The PDK used here is ASAP7 with modified .lib files: the timing, capacitance and power values were changed, while the .lef, .gds and wire RC files are unchanged. All results below are for the modified .lib, and differ from what the original PDK gives.

**src/rtl/instr_fetch.sv**
```systemverilog
// Fetch stage: owns the PC, drives the instruction ROM address combinationally
// and registers the returned word into a valid/ready handshake toward decode.
module instr_fetch #(
  parameter int          ADDR_WIDTH  = 12,
  parameter int          INSTR_WIDTH = 9,
  parameter int unsigned RESET_PC    = 0
) (
  input  logic                   clk,
  input  logic                   rst_n,
  input  logic                   start,
  input  logic                   halt,
  input  logic                   branch_taken,
  input  logic [ADDR_WIDTH-1:0]  branch_target,
  output logic [ADDR_WIDTH-1:0]  instr_addr,
  input  logic [INSTR_WIDTH-1:0] instr_in,
  output logic                   out_valid,
  input  logic                   out_ready,
  output logic [INSTR_WIDTH-1:0] out_instr,
  output logic [ADDR_WIDTH-1:0]  out_pc,
  output logic                   done
);

  localparam logic [1:0] S_IDLE   = 2'd0;
  localparam logic [1:0] S_FETCH  = 2'd1;
  localparam logic [1:0] S_HALTED = 2'd2;

  localparam logic [ADDR_WIDTH-1:0] PC_RST = ADDR_WIDTH'(RESET_PC);

  logic [1:0]             state_q, state_d;
  logic [ADDR_WIDTH-1:0]  pc_q, pc_d;
  logic                   valid_q, valid_d;
  logic [INSTR_WIDTH-1:0] instr_q, instr_d;
  logic [ADDR_WIDTH-1:0]  opc_q, opc_d;
  logic                   done_q;
  logic                   xfer;

  assign xfer       = valid_q && out_ready;
  assign instr_addr = pc_q;
  assign out_valid  = valid_q;
  assign out_instr  = instr_q;
  assign out_pc     = opc_q;
  assign done       = done_q;

  always_comb begin
    state_d = state_q;
    pc_d    = pc_q;
    valid_d = valid_q;
    instr_d = instr_q;
    opc_d   = opc_q;
    case (state_q)
      S_FETCH: begin
        // A redirect flushes the wrong-path word even if decode takes it this cycle.
        if (branch_taken) begin
          pc_d    = branch_target;
          valid_d = 1'b0;
        end else if (halt) begin
          state_d = S_HALTED;
          if (xfer) valid_d = 1'b0;
        end else if (!valid_q || out_ready) begin
          instr_d = instr_in;
          opc_d   = pc_q;
          valid_d = 1'b1;
          pc_d    = pc_q + ADDR_WIDTH'(1);
        end
      end
      default: begin
        // IDLE and HALTED: a held word drains normally while waiting for start.
        if (xfer) valid_d = 1'b0;
        if (start) begin
          state_d = S_FETCH;
          pc_d    = PC_RST;
        end
      end
    endcase
  end

  always_ff @(posedge clk or negedge rst_n) begin
    if (!rst_n) begin
      state_q <= S_IDLE;
      pc_q    <= PC_RST;
      valid_q <= 1'b0;
      instr_q <= '0;
      opc_q   <= '0;
      done_q  <= 1'b0;
    end else begin
      state_q <= state_d;
      pc_q    <= pc_d;
      valid_q <= valid_d;
      instr_q <= instr_d;
      opc_q   <= opc_d;
      done_q  <= (state_d == S_HALTED);
    end
  end

endmodule

```
**config.mk**
```make
export PLATFORM = asap7
export DESIGN_NAME = instr_fetch
export DESIGN_NICKNAME = d
export VERILOG_FILES = /design/src/rtl/instr_fetch.sv
export SDC_FILE = /design/constraint.sdc
export NUM_CORES = 1
export LEC_CHECK = 0
export BUFFER_PORTS_ARGS = -buffer_cell BUFx2_ASAP7_75t_R
export CAP_MARGIN = 20
export CORE_AREA = 0.8 0.8 9.3 11.6
export CORNER = WC
export DETAILED_ROUTE_END_ITERATION = 12
export DIE_AREA = 0 0 10.1 12.4
export GPL_TIMING_DRIVEN = 0
export PLACE_DENSITY = 0.65
export SLEW_MARGIN = 20
export SYNTH_ARGS = -nofsm -noshare
export SYNTH_HDL_FRONTEND = slang
export SYNTH_SLANG_ARGS = --single-unit
export WC_NLDM_LIB_FILES = /design/modified/asap7sc7p5t_AO_RVT_SS_nldm_211120.lib /design/modified/asap7sc7p5t_INVBUF_RVT_SS_nldm_220122.lib /design/modified/asap7sc7p5t_OA_RVT_SS_nldm_211120.lib /design/modified/asap7sc7p5t_SIMPLE_RVT_SS_nldm_211120.lib /design/modified/asap7sc7p5t_SEQ_RVT_SS_nldm_220123.lib
```
**constraint.sdc**
```tcl
# times in ps, capacitances in fF
create_clock -name clk -period 460 [get_ports clk]
set_clock_uncertainty 10 [all_clocks]
set_input_delay 23 -clock clk [delete_from_list [all_inputs] [get_ports clk]]
set_output_delay 23 -clock clk [all_outputs]
set_load 5 [all_outputs]
```
**asap7_excerpts/config.mk**
```make
# Some lines of asap7/config.mk
# The design's config.mk overrides what is set with ?=.
export DONT_USE_CELLS          = *x1p*_ASAP7* *xp*_ASAP7*
export DONT_USE_CELLS          += SDF* ICG*
export MIN_ROUTING_LAYER       ?= M2
export MIN_CLK_ROUTING_LAYER   ?= M4
export MAX_ROUTING_LAYER       ?= M7
```
**asap7_excerpts/tech.lef**
```lef
# Some lines of asap7/lef/asap7_tech_1x_201209.lef
LAYER M2
  TYPE ROUTING ;
  DIRECTION HORIZONTAL ;
  WIDTH 0.018 ;
  PITCH 0.045 0.036 ;
END M2
LAYER M3
  TYPE ROUTING ;
  DIRECTION VERTICAL ;
  PITCH 0.036 ;
  WIDTH 0.018 ;
END M3
LAYER M4
  TYPE ROUTING ;
  DIRECTION HORIZONTAL ;
  PITCH 0.048 ;
  WIDTH 0.024 ;
END M4
LAYER M5
  TYPE ROUTING ;
  DIRECTION VERTICAL ;
  PITCH 0.048 ;
  WIDTH 0.024 ;
END M5
LAYER M6
  TYPE ROUTING ;
  DIRECTION HORIZONTAL ;
  PITCH 0.064 ;
  WIDTH 0.032 ;
END M6
LAYER M7
  TYPE ROUTING ;
  DIRECTION VERTICAL ;
  PITCH 0.064 ;
  WIDTH 0.032 ;
  TYPE ROUTING ;
  DIRECTION VERTICAL ;
END M7
# Some lines of asap7/lef/asap7sc7p5t_28_R_1x_220121a.lef
SITE asap7sc7p5t
  CLASS CORE ;
  SIZE 0.054 BY 0.270 ;
END asap7sc7p5t
```
**asap7_excerpts/setRC.tcl**
```tcl
# Some lines of asap7/setRC.tcl
# kohm/um and fF/um, for estimates until the routed wires are extracted.
set_layer_rc -layer M2 -resistance 4.62311E-02 -capacitance 1.84542E-01
set_layer_rc -layer M3 -resistance 3.63251E-02 -capacitance 1.53955E-01
set_layer_rc -layer M4 -resistance 2.03083E-02 -capacitance 1.89434E-01
set_layer_rc -layer M5 -resistance 1.93005E-02 -capacitance 1.71593E-01
set_layer_rc -layer M6 -resistance 1.18619E-02 -capacitance 1.76146E-01
set_layer_rc -layer M7 -resistance 1.25311E-02 -capacitance 1.47030E-01
set_wire_rc -signal -resistance 3.23151E-02 -capacitance 1.73323E-01
set_wire_rc -clock -resistance 5.13971E-02 -capacitance 1.44549E-01
```
**asap7_excerpts/modified/cells.lib**
```liberty
/* modified .lib (not the original values) */
/* An excerpt, not the whole library; the values are the modified ones that the flow read. Cells:
   for some kinds of gate, the type with the most instances after synthesis (run 1). Some cells of
   the worst setup path after layout (run 1) are included. Some of that path's arcs have their delay
   table, with only the index points near the path's slews and loads. Of an arc's conditions, only
   those that set its delay on the path are kept. Further tables are examples, with their first few
   index points only. Units and nominal conditions, the same in each file, are given once. Other
   cells, attributes and tables are omitted. */
/* /design/modified/asap7sc7p5t_AO_RVT_SS_nldm_211120.lib (modified) */
library (asap7sc7p5t_AO_RVT_SS_nldm_211120) {
  delay_model : table_lookup;
  capacitive_load_unit (1,ff);
  leakage_power_unit : "1pW";
  time_unit : "1ps";
  voltage_unit : "1V";
  nom_voltage : 0.63;
  lu_table_template (delay_template_7x7_x1) {
    variable_1 : input_net_transition;
    variable_2 : total_output_net_capacitance;
  }
  cell (AO32x1_ASAP7_75t_R) {
    area : 0.11664;
    leakage_power () {
      value : 1843.06;
    }
    pin (Y) {
      direction : output;
      function : "(A1 * A2 * A3) + (B1 * B2)";
      max_capacitance : 46.08;
      timing () {
        related_pin : "B1";
        timing_sense : positive_unate;
        timing_type : combinational;
        when : "(A1 * A2 * !A3 * B2)";
        cell_rise (delay_template_7x7_x1) {
          index_1 ("40, 80");
          index_2 ("0.72, 1.44");
          values ( \
            "33.527, 38.1686", \
            "41.4471, 46.2784" \
          );
        }
      }
    }
    pin (A1) {
      direction : input;
      capacitance : 0.569713;
    }
    pin (A2) {
      direction : input;
      capacitance : 0.467082;
    }
    pin (A3) {
      direction : input;
      capacitance : 0.526008;
    }
    pin (B1) {
      direction : input;
      capacitance : 0.506778;
    }
    pin (B2) {
      direction : input;
      capacitance : 0.455175;
    }
  }
}
/* /design/modified/asap7sc7p5t_INVBUF_RVT_SS_nldm_220122.lib (modified) */
library (asap7sc7p5t_INVBUF_RVT_SS_nldm_211120) {
  lu_table_template (delay_template_7x7_x1) {
    variable_1 : input_net_transition;
    variable_2 : total_output_net_capacitance;
  }
  power_lut_template (power_template_7x7_x1) {
    variable_1 : input_transition_time;
    variable_2 : total_output_net_capacitance;
  }
  cell (BUFx2_ASAP7_75t_R) {
    area : 0.0729;
    leakage_power () {
      value : 3036.3;
    }
    pin (Y) {
      direction : output;
      function : "A";
      max_capacitance : 92.16;
      timing () {
        related_pin : "A";
        timing_sense : positive_unate;
        timing_type : combinational;
        cell_rise (delay_template_7x7_x1) {
          index_1 ("40, 80");
          index_2 ("5.76, 11.52, 23.04");
          values ( \
            "34.6218, 47.088, 71.885", \
            "41.635, 54.1891, 78.9046" \
          );
        }
      }
    }
    pin (A) {
      direction : input;
      capacitance : 0.54702;
    }
  }
  cell (INVx1_ASAP7_75t_R) {
    area : 0.04374;
    leakage_power () {
      value : 982.95;
    }
    pin (Y) {
      direction : output;
      function : "!A";
      max_capacitance : 46.08;
      internal_power () {
        related_pin : "A";
        rise_power (power_template_7x7_x1) {
          index_1 ("5, 10");
          index_2 ("0.72, 1.44");
          values ( \
            "0.062321, 0.063283", \
            "0.0605394, 0.0619107" \
          );
        }
      }
    }
    pin (A) {
      direction : input;
      capacitance : 0.729245;
    }
  }
  cell (INVx2_ASAP7_75t_R) {
    area : 0.05832;
    pin (Y) {
      direction : output;
      function : "!A";
      max_capacitance : 92.16;
      timing () {
        related_pin : "A";
        timing_sense : negative_unate;
        timing_type : combinational;
        cell_rise (delay_template_7x7_x1) {
          index_1 ("40, 80, 160");
          index_2 ("5.76, 11.52");
          values ( \
            "28.9316, 43.6012", \
            "39.2826, 55.9489", \
            "52.7637, 76.2461" \
          );
        }
      }
    }
    pin (A) {
      direction : input;
      capacitance : 1.39779;
    }
  }
}
/* /design/modified/asap7sc7p5t_OA_RVT_SS_nldm_211120.lib (modified) */
library (asap7sc7p5t_OA_RVT_SS_nldm_211120) {
  lu_table_template (delay_template_7x7_x1) {
    variable_1 : input_net_transition;
    variable_2 : total_output_net_capacitance;
  }
  power_lut_template (power_template_7x7_x1) {
    variable_1 : input_transition_time;
    variable_2 : total_output_net_capacitance;
  }
  cell (OA21x2_ASAP7_75t_R) {
    area : 0.10206;
    leakage_power () {
      value : 5540.41;
    }
    pin (Y) {
      direction : output;
      function : "(A1 * B) + (A2 * B)";
      max_capacitance : 92.16;
      timing () {
        related_pin : "A1";
        timing_sense : positive_unate;
        timing_type : combinational;
        cell_rise (delay_template_7x7_x1) {
          index_1 ("5, 10");
          index_2 ("1.44, 2.88");
          values ( \
            "28.9894, 34.5595", \
            "30.4593, 36.0371" \
          );
        }
      }
      internal_power () {
        related_pin : "B";
        when : "(!A1 * A2)";
        rise_power (power_template_7x7_x1) {
          index_1 ("5, 10");
          index_2 ("1.44, 2.88, 5.76");
          values ( \
            "0.133524, 0.13939, 0.144855", \
            "0.131656, 0.137315, 0.142874" \
          );
        }
      }
    }
    pin (A1) {
      direction : input;
      capacitance : 0.477095;
    }
    pin (A2) {
      direction : input;
      capacitance : 0.504919;
    }
    pin (B) {
      direction : input;
      capacitance : 0.494395;
    }
  }
}
/* /design/modified/asap7sc7p5t_SIMPLE_RVT_SS_nldm_211120.lib (modified) */
library (asap7sc7p5t_SIMPLE_RVT_SS_nldm_211120) {
  lu_table_template (delay_template_7x7_x1) {
    variable_1 : input_net_transition;
    variable_2 : total_output_net_capacitance;
  }
  cell (AND2x2_ASAP7_75t_R) {
    area : 0.08748;
    leakage_power () {
      value : 4697.6;
    }
    pin (Y) {
      direction : output;
      function : "(A * B)";
      max_capacitance : 92.16;
    }
    pin (A) {
      direction : input;
      capacitance : 0.434071;
    }
    pin (B) {
      direction : input;
      capacitance : 0.475676;
    }
  }
  cell (AND3x1_ASAP7_75t_R) {
    area : 0.08748;
    pin (Y) {
      direction : output;
      function : "(A * B * C)";
      max_capacitance : 46.08;
      timing () {
        related_pin : "B";
        timing_sense : positive_unate;
        timing_type : combinational;
        cell_rise (delay_template_7x7_x1) {
          index_1 ("40, 80, 160");
          index_2 ("1.44, 2.88, 5.76");
          values ( \
            "46.4843, 56.4158, 74.8382", \
            "54.1383, 64.2991, 82.8565", \
            "65.4117, 75.749, 94.5475" \
          );
        }
      }
    }
    pin (A) {
      direction : input;
      capacitance : 0.532208;
    }
    pin (B) {
      direction : input;
      capacitance : 0.495799;
    }
    pin (C) {
      direction : input;
      capacitance : 0.495033;
    }
  }
  cell (NAND2x1_ASAP7_75t_R) {
    area : 0.08748;
    leakage_power () {
      value : 1550.25;
    }
    pin (Y) {
      direction : output;
      function : "(!A) + (!B)";
      max_capacitance : 46.08;
      timing () {
        related_pin : "A";
        timing_sense : negative_unate;
        timing_type : combinational;
        cell_rise (delay_template_7x7_x1) {
          index_1 ("5, 10, 20");
          index_2 ("0.72, 1.44");
          values ( \
            "11.1712, 14.7134", \
            "12.3983, 15.9709", \
            "15.0384, 18.5894" \
          );
        }
      }
    }
    pin (A) {
      direction : input;
      capacitance : 0.91565;
    }
    pin (B) {
      direction : input;
      capacitance : 0.9152;
    }
  }
  cell (NOR2x1_ASAP7_75t_R) {
    area : 0.08748;
    leakage_power () {
      value : 2664.48;
    }
    pin (Y) {
      direction : output;
      function : "(!A * !B)";
      max_capacitance : 46.08;
      timing () {
        related_pin : "A";
        timing_sense : negative_unate;
        timing_type : combinational;
        cell_rise (delay_template_7x7_x1) {
          index_1 ("5, 10, 20");
          index_2 ("0.72, 1.44, 2.88");
          values ( \
            "9.2035, 12.2726, 18.3437", \
            "10.2807, 13.3725, 19.4686", \
            "12.1455, 15.2604, 21.3936" \
          );
        }
      }
    }
    pin (A) {
      direction : input;
      capacitance : 1.04363;
    }
    pin (B) {
      direction : input;
      capacitance : 1.06078;
    }
  }
  cell (OR3x1_ASAP7_75t_R) {
    area : 0.08748;
    leakage_power () {
      value : 1490.16;
    }
    pin (Y) {
      direction : output;
      function : "(A) + (B) + (C)";
      max_capacitance : 46.08;
      timing () {
        related_pin : "A";
        timing_sense : positive_unate;
        timing_type : combinational;
        cell_rise (delay_template_7x7_x1) {
          index_1 ("5, 10");
          index_2 ("0.72, 1.44");
          values ( \
            "13.6681, 17.1307", \
            "14.9072, 18.3868" \
          );
        }
      }
    }
    pin (A) {
      direction : input;
      capacitance : 0.576638;
    }
    pin (B) {
      direction : input;
      capacitance : 0.536448;
    }
    pin (C) {
      direction : input;
      capacitance : 0.536995;
    }
  }
  cell (TIEHIx1_ASAP7_75t_R) {
    area : 0.04374;
    leakage_power () {
      value : 2.70845;
    }
    pin (H) {
      direction : output;
      function : "1";
    }
  }
}
/* /design/modified/asap7sc7p5t_SEQ_RVT_SS_nldm_220123.lib (modified) */
library (asap7sc7p5t_SEQ_RVT_SS_nldm_220123) {
  lu_table_template (delay_template_7x7) {
    variable_1 : input_net_transition;
    variable_2 : total_output_net_capacitance;
  }
  power_lut_template (passive_power_template_7x1) {
    variable_1 : input_transition_time;
  }
  cell (DFFASRHQNx1_ASAP7_75t_R) {
    area : 0.37908;
    leakage_power () {
      value : 5325.84;
    }
    pin (QN) {
      direction : output;
      function : "IQN";
      max_capacitance : 46.08;
      timing () {
        related_pin : "CLK";
        timing_sense : non_unate;
        timing_type : rising_edge;
        cell_fall (delay_template_7x7) {
          index_1 ("20, 40, 80, 160");
          index_2 ("2.88, 5.76");
          values ( \
            "83.1691, 98.7833", \
            "88.4237, 104.027", \
            "96.824, 112.444", \
            "108.726, 124.347" \
          );
        }
      }
    }
    pin (CLK) {
      direction : input;
      capacitance : 0.455681;
      internal_power () {
        when : "(!D * !RESETN * !SETN * !QN)";
        rise_power (passive_power_template_7x1) {
          index_1 ("5, 10, 20");
          values ( \
            "0.114625, 0.113776, 0.112431" \
          );
        }
      }
    }
    pin (D) {
      direction : input;
      capacitance : 0.554202;
    }
    pin (RESETN) {
      direction : input;
      capacitance : 0.739226;
    }
    pin (SETN) {
      direction : input;
      capacitance : 1.07773;
    }
    ff (IQN,IQNN) {
      clear : "!SETN";
      clocked_on : "CLK";
      next_state : "!D";
      preset : "!RESETN";
    }
  }
}
```
The following results are with the modified .lib, not the original.
Cells and area after synthesis (run 1), for the excerpt's cell types
- instances and area (cell ; count ; area (um2)):
    INVx1 ; 40 ; 1.750
    DFFASRHQNx1 ; 37 ; 14.026
    OA21x2 ; 15 ; 1.531
    NAND2x1 ; 14 ; 1.225
    AO32x1 ; 10 ; 1.166
    AND2x2 ; 10 ; 0.875
    BUFx2 ; 9 ; 0.656
    OR3x1 ; 6 ; 0.525
    NOR2x1 ; 4 ; 0.350
    AND3x1 ; 2 ; 0.175
    INVx2 ; 1 ; 0.058
    TIEHIx1 ; 1 ; 0.044
    other types (21) ; 65 ; 8.384
    total ; 214 ; 30.764

Slew, load and delay along the final worst setup path (run 1)
Extracted parasitics: loads include the wires, and delays are computed at the effective capacitance, not at the whole load.
- path kind: reg2reg
- launch clock arrival: 54.6 ps
- arc by arc (cell ; pins ; edge in and out ; input wire delay (ps) ; input slew (ps) ; load capacitance (fF) ; arc delay (ps) ; output arrival (ps)):
    DFFASRHQNx1 ; CLK->QN ; rise->fall ; 0.0 ; 43.3 ; 5.00 ; 100.5 ; 155.0
    INVx2 ; A->Y ; fall->rise ; 0.1 ; 63.4 ; 6.34 ; 36.3 ; 191.5
    AND3x1 ; B->Y ; rise->rise ; 0.4 ; 47.6 ; 2.78 ; 57.0 ; 248.9
    BUFx2 ; A->Y ; rise->rise ; 0.3 ; 47.9 ; 11.01 ; 46.4 ; 295.6
    AO32x1 ; B1->Y ; rise->rise ; 2.5 ; 59.6 ; 0.58 ; 36.5 ; 334.6
    AO22x1 ; A2->Y ; rise->rise ; 0.1 ; 15.7 ; 0.73 ; 26.2 ; 360.8
- data arrival time: 360.9 ps
- data required time: 482.6 ps
- setup slack: 121.7 ps

The following results are with the modified .lib, not the original.
==> reports/qor.yml, run 1 <==
grt_use_m4_pct: 1.72
total_power_mw: 0.275
clk_pin_slew_ps: 43
clockBufferDepth: 2
vias: 2557
syn_area_per_cell_sq_um: 0.144
drt_iter0_drc: 54
worst_pin_slew_ps: 189
rsz0062_at_grt: "no"
gp_congestion: 0.519
drc: 0
grtUsagem3_pct: 15.8
status: "finished clean"
grt.overflow.total: 0
cpPeakStageDelay_ps: 100
syn-cell-area_sq_um: 30.8
yosysSeqAreaShare_pct: 45.6
diodes: 0
start_kind: "flip-flop"
leakagePower_nw: 600
floorplan.initialDensity_pct: 34.5
clk_latency_ps: 55
cts_buffers: 5
hold_violations: 0
min_period_over_period_pct: 73.5
slowest_stage: "DFFASRHQNx1"
area_growth_pct: 37.6
hpwl_um: 507
period_needed_ps: 338
antenna_left: 0
synth.distinct_cells: 33
wl_per_cell_um: 1.60
drv_cap: 0
final_area_sq_um: 42.3
cts_sinks: 37
synth_warnings: 1
nNetsFinal: 378
io_pins: 62
ir_worst_vdd_uv: 1330
relSlewSlack_pct: 40.9
tns_ps: 0
grt.busiest_layer: "M3"
syn-instance-count: 214
die_w_um: 10.1
synth-async-reset-ratio_pct: 100
end_kind: "flip-flop"
die_y_um: 12.4
fmax_mhz: 2960
cp.required_ps: 483
wirelength_um: 688
crit_chain: "INVx2 -> AND3x1 -> BUFx2 -> AO32x1 -> AO22x1"
drive_above_1_share_pct: 44.9
setup_viol: 0
drtPass1Iterations: 2
num_rows: 39
io_buffers: 61
core_area_sq_um: 89.3
crit_buf_inv: 2
power_density_mw_per_mm2: 6500
cp_max_fo: 10
use_m2_pct: 14.5
grt_pass1_vias: 2520
synth_ff_type: "DFFASRHQNx1"
path_delay_family: "flip-flops"
track_usage_pct: 7.13
root_buffer: "BUFx2"
htree_levels: 2
grt_max_degree: 38
ys_ff_latch: 37
crit_arrival_ps: 361
hp-class: "input port to async pin"
crit_type: "flip-flop to flip-flop"
placed_cell_area_sq_um: 39.1
cts_tree: "done"
vias_per_cell: 5.95
grt_pass1_wl_um: 1130
dieArea_sq_um: 125
finalMaxSlewViolations: 0
per-stage QoR:
stage	utilization, %	instances	hold WS [ps]	setup slack, ps
3_5_place_dp	43.8	389	36.4	132
2_1_floorplan	-	250	-8.47	158
3_3_place_gp	43.8	389	35.9	132
5_1_grt	47.4	430	2.32	113
6_report	47.4	430	0.312	122
4_1_cts	47.4	430	2.24	125
cell usage in the layout, fill, tap and decap left out, types with 6 or more instances in the layout:
| master | n |
|---|---|
| OA21x2 | 15 |
| OR3x1 | 6 |
| DFFASRHQNx1 | 37 |
| AO21x1 | 10 |
| AO32x1 | 10 |
| AO221x1 | 8 |
| TIEHIx1 | 37 |
| BUFx2 | 108 |
| NAND2x1 | 14 |
| AND2x2 | 10 |
| INVx1 | 40 |
report_power, final:
part           internal [mW]  leakage [nW]  switching (mW)  total, mW
registers             0.0539           114          0.0142     0.0682
clock network         0.0220          23.5          0.0283     0.0503
logic                 0.0536           462           0.103      0.157
state kept, by name (all words and copies together) (netlist names):
| register | count |
|---|---|
| done | 1 |
| state_q | 2 |
| out_instr | 9 |
| instr_addr | 12 |
| out_pc | 12 |
| out_valid | 1 |
logic make-up after synthesis:
family                 count (synthesis)  synth area share (%)
AOI/OAI and AO/OA                     66                  26.7
buffers and inverters                 57                  10.8
DFF                                   37                  45.6
other                                  1                 0.142
and+or+nand+nor                       53                  16.8
routing by layer:
| metal | vias up | wire [um] |
|---|---|---|
| M1 | 978 | - |
| M2 | 1406 | 247 |
| M3 | 130 | 361 |
| M4 | 43 | 45 |
| M5 | 0 | 33 |
| M6 | 0 | 0 |
| M7 | - | 0 |
cell type report:
class / instances / area (sq um)
Fill cell: 509 / 46.9
Sequential cell: 37 / 14.0
Multi-Input combinational cell: 119 / 13.4
Timing Repair Buffer: 94 / 6.85
Tap cell: 78 / 2.27
Inverter: 41 / 1.81
Tie cell: 37 / 1.62
Buffer: 16 / 1.50
Clock buffer: 7 / 0.802
Clock inverter: 1 / 0.0729
cells in the mapped netlist (4+ instances only):
master,instances,area (sq um)
AO221x1,8,1.17
AO32x1,10,1.17
OR2x2,5,0.437
AOI22x1,5,0.729
BUFx2,9,0.656
NOR2x1,4,0.350
INVx1,40,1.75
AND2x2,10,0.875
AO21x1,10,0.875
DFFASRHQNx1,37,14.0
AO22x2,5,0.729
OR3x1,6,0.525
NAND2x1,14,1.22
OA21x2,15,1.53
path summary, 6_finish.rpt:
kind	start	slack, ps	depth (start not counted)	endpoint
min in group clk	halt	3	3	state_q[1]$_DFF_PN0_
worst min-delay path	rst_n	0.3	2	out_instr[2]$_DFFE_PN0P_
max in group asynchronous	rst_n	389	2	instr_addr[11]$_DFFE_PN0P_
worst min register to register	out_instr[5]$_DFFE_PN0P_	66	2	out_instr[5]$_DFFE_PN0P_
worst max register to register	state_q[0]$_DFF_PN0_	122	5	instr_addr[1]$_DFFE_PN0P_
worst max-delay path	state_q[0]$_DFF_PN0_	122	5	instr_addr[1]$_DFFE_PN0P_
worst register-to-register path, stage delays in order (launching register included):
cell and delay [ps]:
DFFASRHQNx1 100, INVx2 36, AND3x1 57, BUFx2 47, AO32x1 39, AO22x1 26
timing repair:
item                       4_1_cts  5_1_grt
resized for setup                0        0
setup endpoints to repair        0        0
hold endpoints to repair        62        0
hold buffers                    33        0
setup buffers                    0        0
No activity file was read; power rests on OpenSTA's default activity.
==> inputs of run 2 (changes only) <==
--- a/config.mk
+++ b/config.mk
@@ -5,12 +5,13 @@
 export SDC_FILE = /design/constraint.sdc
 export NUM_CORES = 1
 export LEC_CHECK = 0
+export ABC_AREA = 1
 export BUFFER_PORTS_ARGS = -buffer_cell BUFx2_ASAP7_75t_R
 export CAP_MARGIN = 20
-export CORE_AREA = 0.8 0.8 9.3 11.6
+export CORE_AREA = 0.8 0.8 9.4 11.8
 export CORNER = WC
 export DETAILED_ROUTE_END_ITERATION = 12
-export DIE_AREA = 0 0 10.1 12.4
+export DIE_AREA = 0 0 10.2 12.6
 export GPL_TIMING_DRIVEN = 0
 export PLACE_DENSITY = 0.65
 export SLEW_MARGIN = 20
==> constraint.sdc (replaced) <==
# times in ps, capacitances in fF
create_clock -name clk -period 330 [get_ports clk]
set_clock_uncertainty 10 [all_clocks]
set_input_delay 16.5 -clock clk [delete_from_list [all_inputs] [get_ports clk]]
set_output_delay 16.5 -clock clk [all_outputs]
set_load 5 [all_outputs]
The following results are with the modified .lib, not the original.
==> run 2 against run 1 <==
Non-clock buffer count up 3. Register-to-register slack worse by 110 ps. Critical path depth up 4. Global-route usage down 0.56 points. Via count down 8.2%. Synthesized cell count up 8.4%. Design area up 3.5%. Final cell count up 6.3%. Power up 59%. Worst setup slack worse by 110 ps. Combinational power up 61%.
==> reports/qor.yml, run 2 <==
tns_ps: 0
setup_slack_ps: 15.3
slowest_stage: "DFFASRHQNx1"
drt_iter0_drc: 36
p_seq_share_pct: 25.1
clk_pin_slew_ps: 24
final_cells: 457
endpoint: "instr_addr[9]$_DFFE_PN0P_"
nNetsFinal: 404
cts_buffers: 5
hold_violations: 0
wl_per_cell_um: 1.37
dieArea_sq_um: 129
period_needed_ps: 315
finalMaxSlewViolations: 0
drtPass1Iterations: 2
io_buffers: 61
drive_above_1_share_pct: 37.4
power_density_mw_per_mm2: 9960
yosysTopAreaCell: "DFFASRHQNx1"
m3_wirelength_um: 338
reg2reg_from: "state_q[0]$_DFF_PN0_"
final_common_cell: "BUFx2"
p_sw_share_pct: 55.3
vias: 2348
crit_type: "flip-flop to flip-flop"
synth-async-reset-ratio_pct: 100
crit_buf_inv: 3
num_rows: 40
cp_max_fo: 10
dp_cells: 409
yosys-top-cells-area: "DFFASRHQNx1, AOI21x1, NOR2x1"
dpl_worst_slack_ps: -14.1
antenna_left: 0
dr_wl_m4_um: 39
setup_viol: 0
power.switching_mw: 0.241
synth.distinct_cells: 24
hpwl_um: 481
area_growth_pct: 39.0
crit_cells: 9
p_int_mw: 0.194
crit_arrival_ps: 334
floorplan.initialDensity_pct: 34.0
drc: 0
worst_pin_slew_ps: 176
cts_tree: "done"
mostFrequentLayoutCells: "BUFx2, INVx1, NOR2x1, DFFASRHQNx1, TIEHIx1"
leakagePower_nw: 655
pwr-share-comb_pct: 57.8
worstReg2RegEnd: "instr_addr[9]$_DFFE_PN0P_"
ir_worst_vdd_uv: 2690
start_kind: "flip-flop"
track_usage_pct: 6.57
grt_pass1_vias: 2496
io_pins: 62
cpPeakStageDelay_ps: 74
ys_ff_latch: 37
htree_levels: 2
cts_resized: 0
vias_per_cell: 5.14
rrSetupSlack_ps: 15
die_w_um: 10.2
status: "finished clean"
synthTopCellsByCount: "INVx1, DFFASRHQNx1, NOR2x1, AOI21x1, NAND2x1"
wirelength_um: 626
yosysMostFrequentCell: "INVx1"
core_area_sq_um: 92.7
syn-cell-area_sq_um: 31.5
clk_latency_ps: 53
startpoint: "state_q[0]$_DFF_PN0_"
yosysSeqAreaShare_pct: 44.5
end_kind: "flip-flop"
clkPwrFrac_pct: 17.1
root_buffer: "BUFx4"
die_y_um: 12.6
fmax_mhz: 3180
synth_ff_type: "DFFASRHQNx1"
hp-class: "input port to flip-flop"
synth_warnings: 1
rsz0062_at_grt: "no"
path_delay_family: "simple AND/OR/NAND/NOR gates"
clockBufferDepth: 2
relSlewSlack_pct: 45.1
diodes: 0
r2r_cells: 9
gp_congestion: 0.540
synth.top_cell.area_share_pct: 44.5
m2_length_um: 217
syn-instance-count: 232
min_period_over_period_pct: 95.4
crit_chain: "INVx2 -> NAND2x2 -> NOR2x2 -> AOI21x1 -> BUFx3 -> NAND2x2 -> BUFx12f -> NOR2x1 -> AOI21x1"
cts_sinks: 37
grt.overflow.total: 0
cp.required_ps: 349
syn_area_per_cell_sq_um: 0.136
grt_pass1_wl_um: 1070
grt_max_degree: 38
drv_cap: 0
[run 2: how the worst min path moves through the flow]
stage | to | startpoint | cells past startpoint
2_1_floorplan | done$_DFF_PN0_ | rst_n | 0
3_3_place_gp | out_instr[6]$_DFFE_PN0P_ | instr_in[6] | 3
3_5_place_dp | out_instr[1]$_DFFE_PN0P_ | instr_in[1] | 3
4_1_cts | instr_addr[8]$_DFFE_PN0P_ | branch_target[8] | 4
5_1_grt | instr_addr[8]$_DFFE_PN0P_ | branch_target[8] | 4
6_report | instr_addr[8]$_DFFE_PN0P_ | branch_target[8] | 4
[run 2: timing repair]
action | in CTS | in global routing
setup buffers | 1 | 0
hold buffers | 40 | 0
endpoints found under the hold margin | 60 | 0
endpoints found under the setup margin | 7 | 0
[run 2: logic make-up after synthesis]
logic type	synth area share, %
XOR/XNOR	1.02
AND/OR/NAND/NOR	24.8
AO/OA/AOI/OAI	20.9
flip-flops	44.5
other	0.139
buffers and inverters	8.65
[run 2: cell type report]
class | instances | area, sq um
tie | 37 | 1.62
clock buffer | 7 | 0.948
tap | 80 | 2.33
fill | 497 | 48.9
timing repair buffer | 102 | 7.44
multi-input combinational | 144 | 14.7
sequential | 37 | 14.0
inverter | 39 | 1.72
buffer | 11 | 1.01
[run 2: stage by stage]
stage / power (mW) / area, sq um / utilization [%] / hold WS [ps]
final: 0.436 / 43.8 / 47.2 / 0.704
after global routing: 0.458 / 43.8 / 47.2 / 0.511
after CTS: 0.441 / 43.8 / 47.2 / 0.0374
after detailed placement: 0.358 / 39.9 / 43.0 / 28.1
after global placement: 0.356 / 39.9 / 43.0 / 27.7
after floorplan: 0.295 / 33.1 / - / -15.0
[run 2: metal layers]
metal	share of wire, %	vias up	track usage [%]
M2	35	1233	12.9
M7	0	-	0
M4	6.2	44	1.79
M3	54	110	14.5
M1	-	961	-
M5	4.8	0	2.66
M6	0	0	0
[run 2: power groups by stage]
stage | clock (mW) | combinational [mW] | sequential (mW)
floorplan | 0 | 0.188 | 0.107
global route | 0.0786 | 0.267 | 0.113
detailed placement | 0 | 0.247 | 0.111
finish | 0.0745 | 0.252 | 0.110
global placement | 0 | 0.246 | 0.110
CTS | 0.0760 | 0.255 | 0.110
[run 2: worst register-to-register path: stages, from the launching register on]
cell and delay [ps]:
DFFASRHQNx1 74, INVx2 20, NAND2x2 15, NOR2x2 26, AOI21x1 16, BUFx3 32
NAND2x2 42, BUFx12f 28, NOR2x1 16, AOI21x1 13
==> inputs of run 3 (changes only) <==
--- a/config.mk
+++ b/config.mk
@@ -13,6 +13,7 @@
 export DETAILED_ROUTE_END_ITERATION = 12
 export DIE_AREA = 0 0 10.2 12.6
 export GPL_TIMING_DRIVEN = 0
+export MAX_ROUTING_LAYER = M5
 export PLACE_DENSITY = 0.65
 export SLEW_MARGIN = 20
 export SYNTH_ARGS = -nofsm -noshare
The following results are with the modified .lib, not the original.
==> run 3 against run 2 <==
Via count down 0.13%. Flip-flop and latch count unchanged. Sequential power about the same. Largest cell class unchanged.
==> reports/qor.yml, run 3 (synthesis results as in run 2) <==
crit_chain: "INVx2 -> NAND2x2 -> NOR2x2 -> AOI21x1 -> BUFx3 -> NAND2x2 -> BUFx12f -> NOR2x1 -> AOI21x1"
cts_buffers: 5
path_delay_family: "simple AND/OR/NAND/NOR gates"
dieArea_sq_um: 129
fmax_mhz: 3170
power_density_mw_per_mm2: 9960
die_w_um: 10.2
wl_per_cell_um: 1.37
grt_max_degree: 38
cts_tree: "done"
pwr-share-comb_pct: 57.8
utilization_pct: 47.2
relSlewSlack_pct: 44.9
cp_max_fo: 10
hp-class: "input port to flip-flop"
worstReg2RegEnd: "instr_addr[9]$_DFFE_PN0P_"
floorplan.initialDensity_pct: 34.0
clk_latency_ps: 53
leakagePower_nw: 655
p_seq_share_pct: 25.1
track_usage_pct: 8.57
clockBufferDepth: 2
drtPass1Iterations: 2
end_kind: "flip-flop"
timing.hold.ws_ps: 0.726
die_y_um: 12.6
drt_iter0_drc: 42
final_common_cell: "BUFx2"
p_sw_share_pct: 55.3
status: "finished clean"
core_area_sq_um: 92.7
crit_buf_inv: 3
worst_pin_slew_ps: 176
wirelength_um: 625
finalMaxSlewViolations: 0
area_growth_pct: 39.0
cpPeakStageDelay_ps: 74
start_kind: "flip-flop"
vias: 2345
min-delay-start: "branch_target[8]"
diodes: 0
hpwl_um: 481
grt_pass1_wl_um: 1080
cp.required_ps: 349
ir_worst_vdd_uv: 2690
p_int_mw: 0.194
min_period_over_period_pct: 95.7
setup_viol: 0
antenna_left: 0
endpoint: "instr_addr[9]$_DFFE_PN0P_"
num-fill-cells: 497
mostFrequentLayoutCells: "BUFx2, INVx1, NOR2x1, DFFASRHQNx1, TIEHIx1"
crit_arrival_ps: 335
grt.overflow.total: 0
nNetsFinal: 404
num_rows: 40
period_needed_ps: 316
crit_type: "flip-flop to flip-flop"
drive_above_1_share_pct: 37.4
setup_slack_ps: 14.3
dpl_worst_slack_ps: -14.2
total_power_mw: 0.436
io_pins: 62
reg2reg_from: "state_q[0]$_DFF_PN0_"
drv_cap: 0
clkPwrFrac_pct: 17.0
rrSetupSlack_ps: 14
cts_sinks: 37
r2r_cells: 9
grt_pass1_vias: 2495
hold_violations: 0
vias_per_cell: 5.13
rsz0062_at_grt: "no"
clk_pin_slew_ps: 24
root_buffer: "BUFx4"
startpoint: "state_q[0]$_DFF_PN0_"
gp_congestion: 0.586
drc: 0
slowest_stage: "DFFASRHQNx1"
io_buffers: 61
power.switching_mw: 0.241
htree_levels: 2
tns_ps: 0
crit_cells: 9
run 3: cell counts in the layout (fill, tap and decap cells not counted):
Identical to the previous run, type by type.
run 3: worst min path at each step:
stage          cells past startpoint  slack [ps]                         to
4_1_cts                            4        0.02  instr_addr[8]$_DFFE_PN0P_
5_1_grt                            4         0.5  instr_addr[8]$_DFFE_PN0P_
3_3_place_gp                       3          28   out_instr[6]$_DFFE_PN0P_
3_5_place_dp                       3          28   out_instr[1]$_DFFE_PN0P_
6_report                           4         0.7  instr_addr[8]$_DFFE_PN0P_
2_1_floorplan                      0         -15             done$_DFF_PN0_
run 3: worst register-to-register path: stages, from the launching register on:
cell and delay [ps]:
DFFASRHQNx1 74, INVx2 20, NAND2x2 15, NOR2x2 26, AOI21x1 16, BUFx3 32
NAND2x2 43, BUFx12f 28, NOR2x1 16, AOI21x1 13
run 3: area by class of cell:
| type | count | area (sq um) | share of cell area (%) |
|---|---|---|---|
| buffer | 11 | 1.01 | 2.30 |
| clock buffer | 7 | 0.948 | 2.16 |
| inverter | 39 | 1.72 | 3.93 |
| multi-input combinational | 144 | 14.7 | 33.6 |
| sequential | 37 | 14.0 | 32.0 |
| tap | 80 | 2.33 | 5.32 |
| tie | 37 | 1.62 | 3.69 |
| timing repair buffer | 102 | 7.44 | 17.0 |
run 3: power groups by stage:
stage | logic (mW) | registers, mW | clock network [mW]
2_1_floorplan | 0.188 | 0.107 | 0
3_3_place_gp | 0.246 | 0.110 | 0
3_5_place_dp | 0.247 | 0.111 | 0
4_1_cts | 0.255 | 0.110 | 0.0760
5_1_grt | 0.267 | 0.113 | 0.0785
6_report | 0.252 | 0.110 | 0.0743
run 3: per-layer routing:
metal  GRT usage, %  wire, um  vias to the layer above  part of all wire, %
M7                -         0                        -                    0
M6                -         0                        0                    0
M5             3.00        35                        0                  5.6
M4             1.69        35                       46                  5.6
M3             14.3       333                      103                   53
M2             13.0       221                     1235                   35
M1                -         -                      961                    -
run 3: through the flow:
step | instance area, sq um | std cells
global placement | 39.9 | 409
finish | 43.8 | 457
global route | 43.8 | 457
floorplan | 33.1 | 268
detailed placement | 39.9 | 409
CTS | 43.8 | 457
run 3: what timing repair did:
| item | 4_1_cts | 5_1_grt |
|---|---|---|
| hold endpoints to repair | 60 | 0 |
| setup buffers | 1 | 0 |
| resized for setup | 0 | 0 |
| setup endpoints to repair | 7 | 0 |
| hold buffers | 40 | 0 |
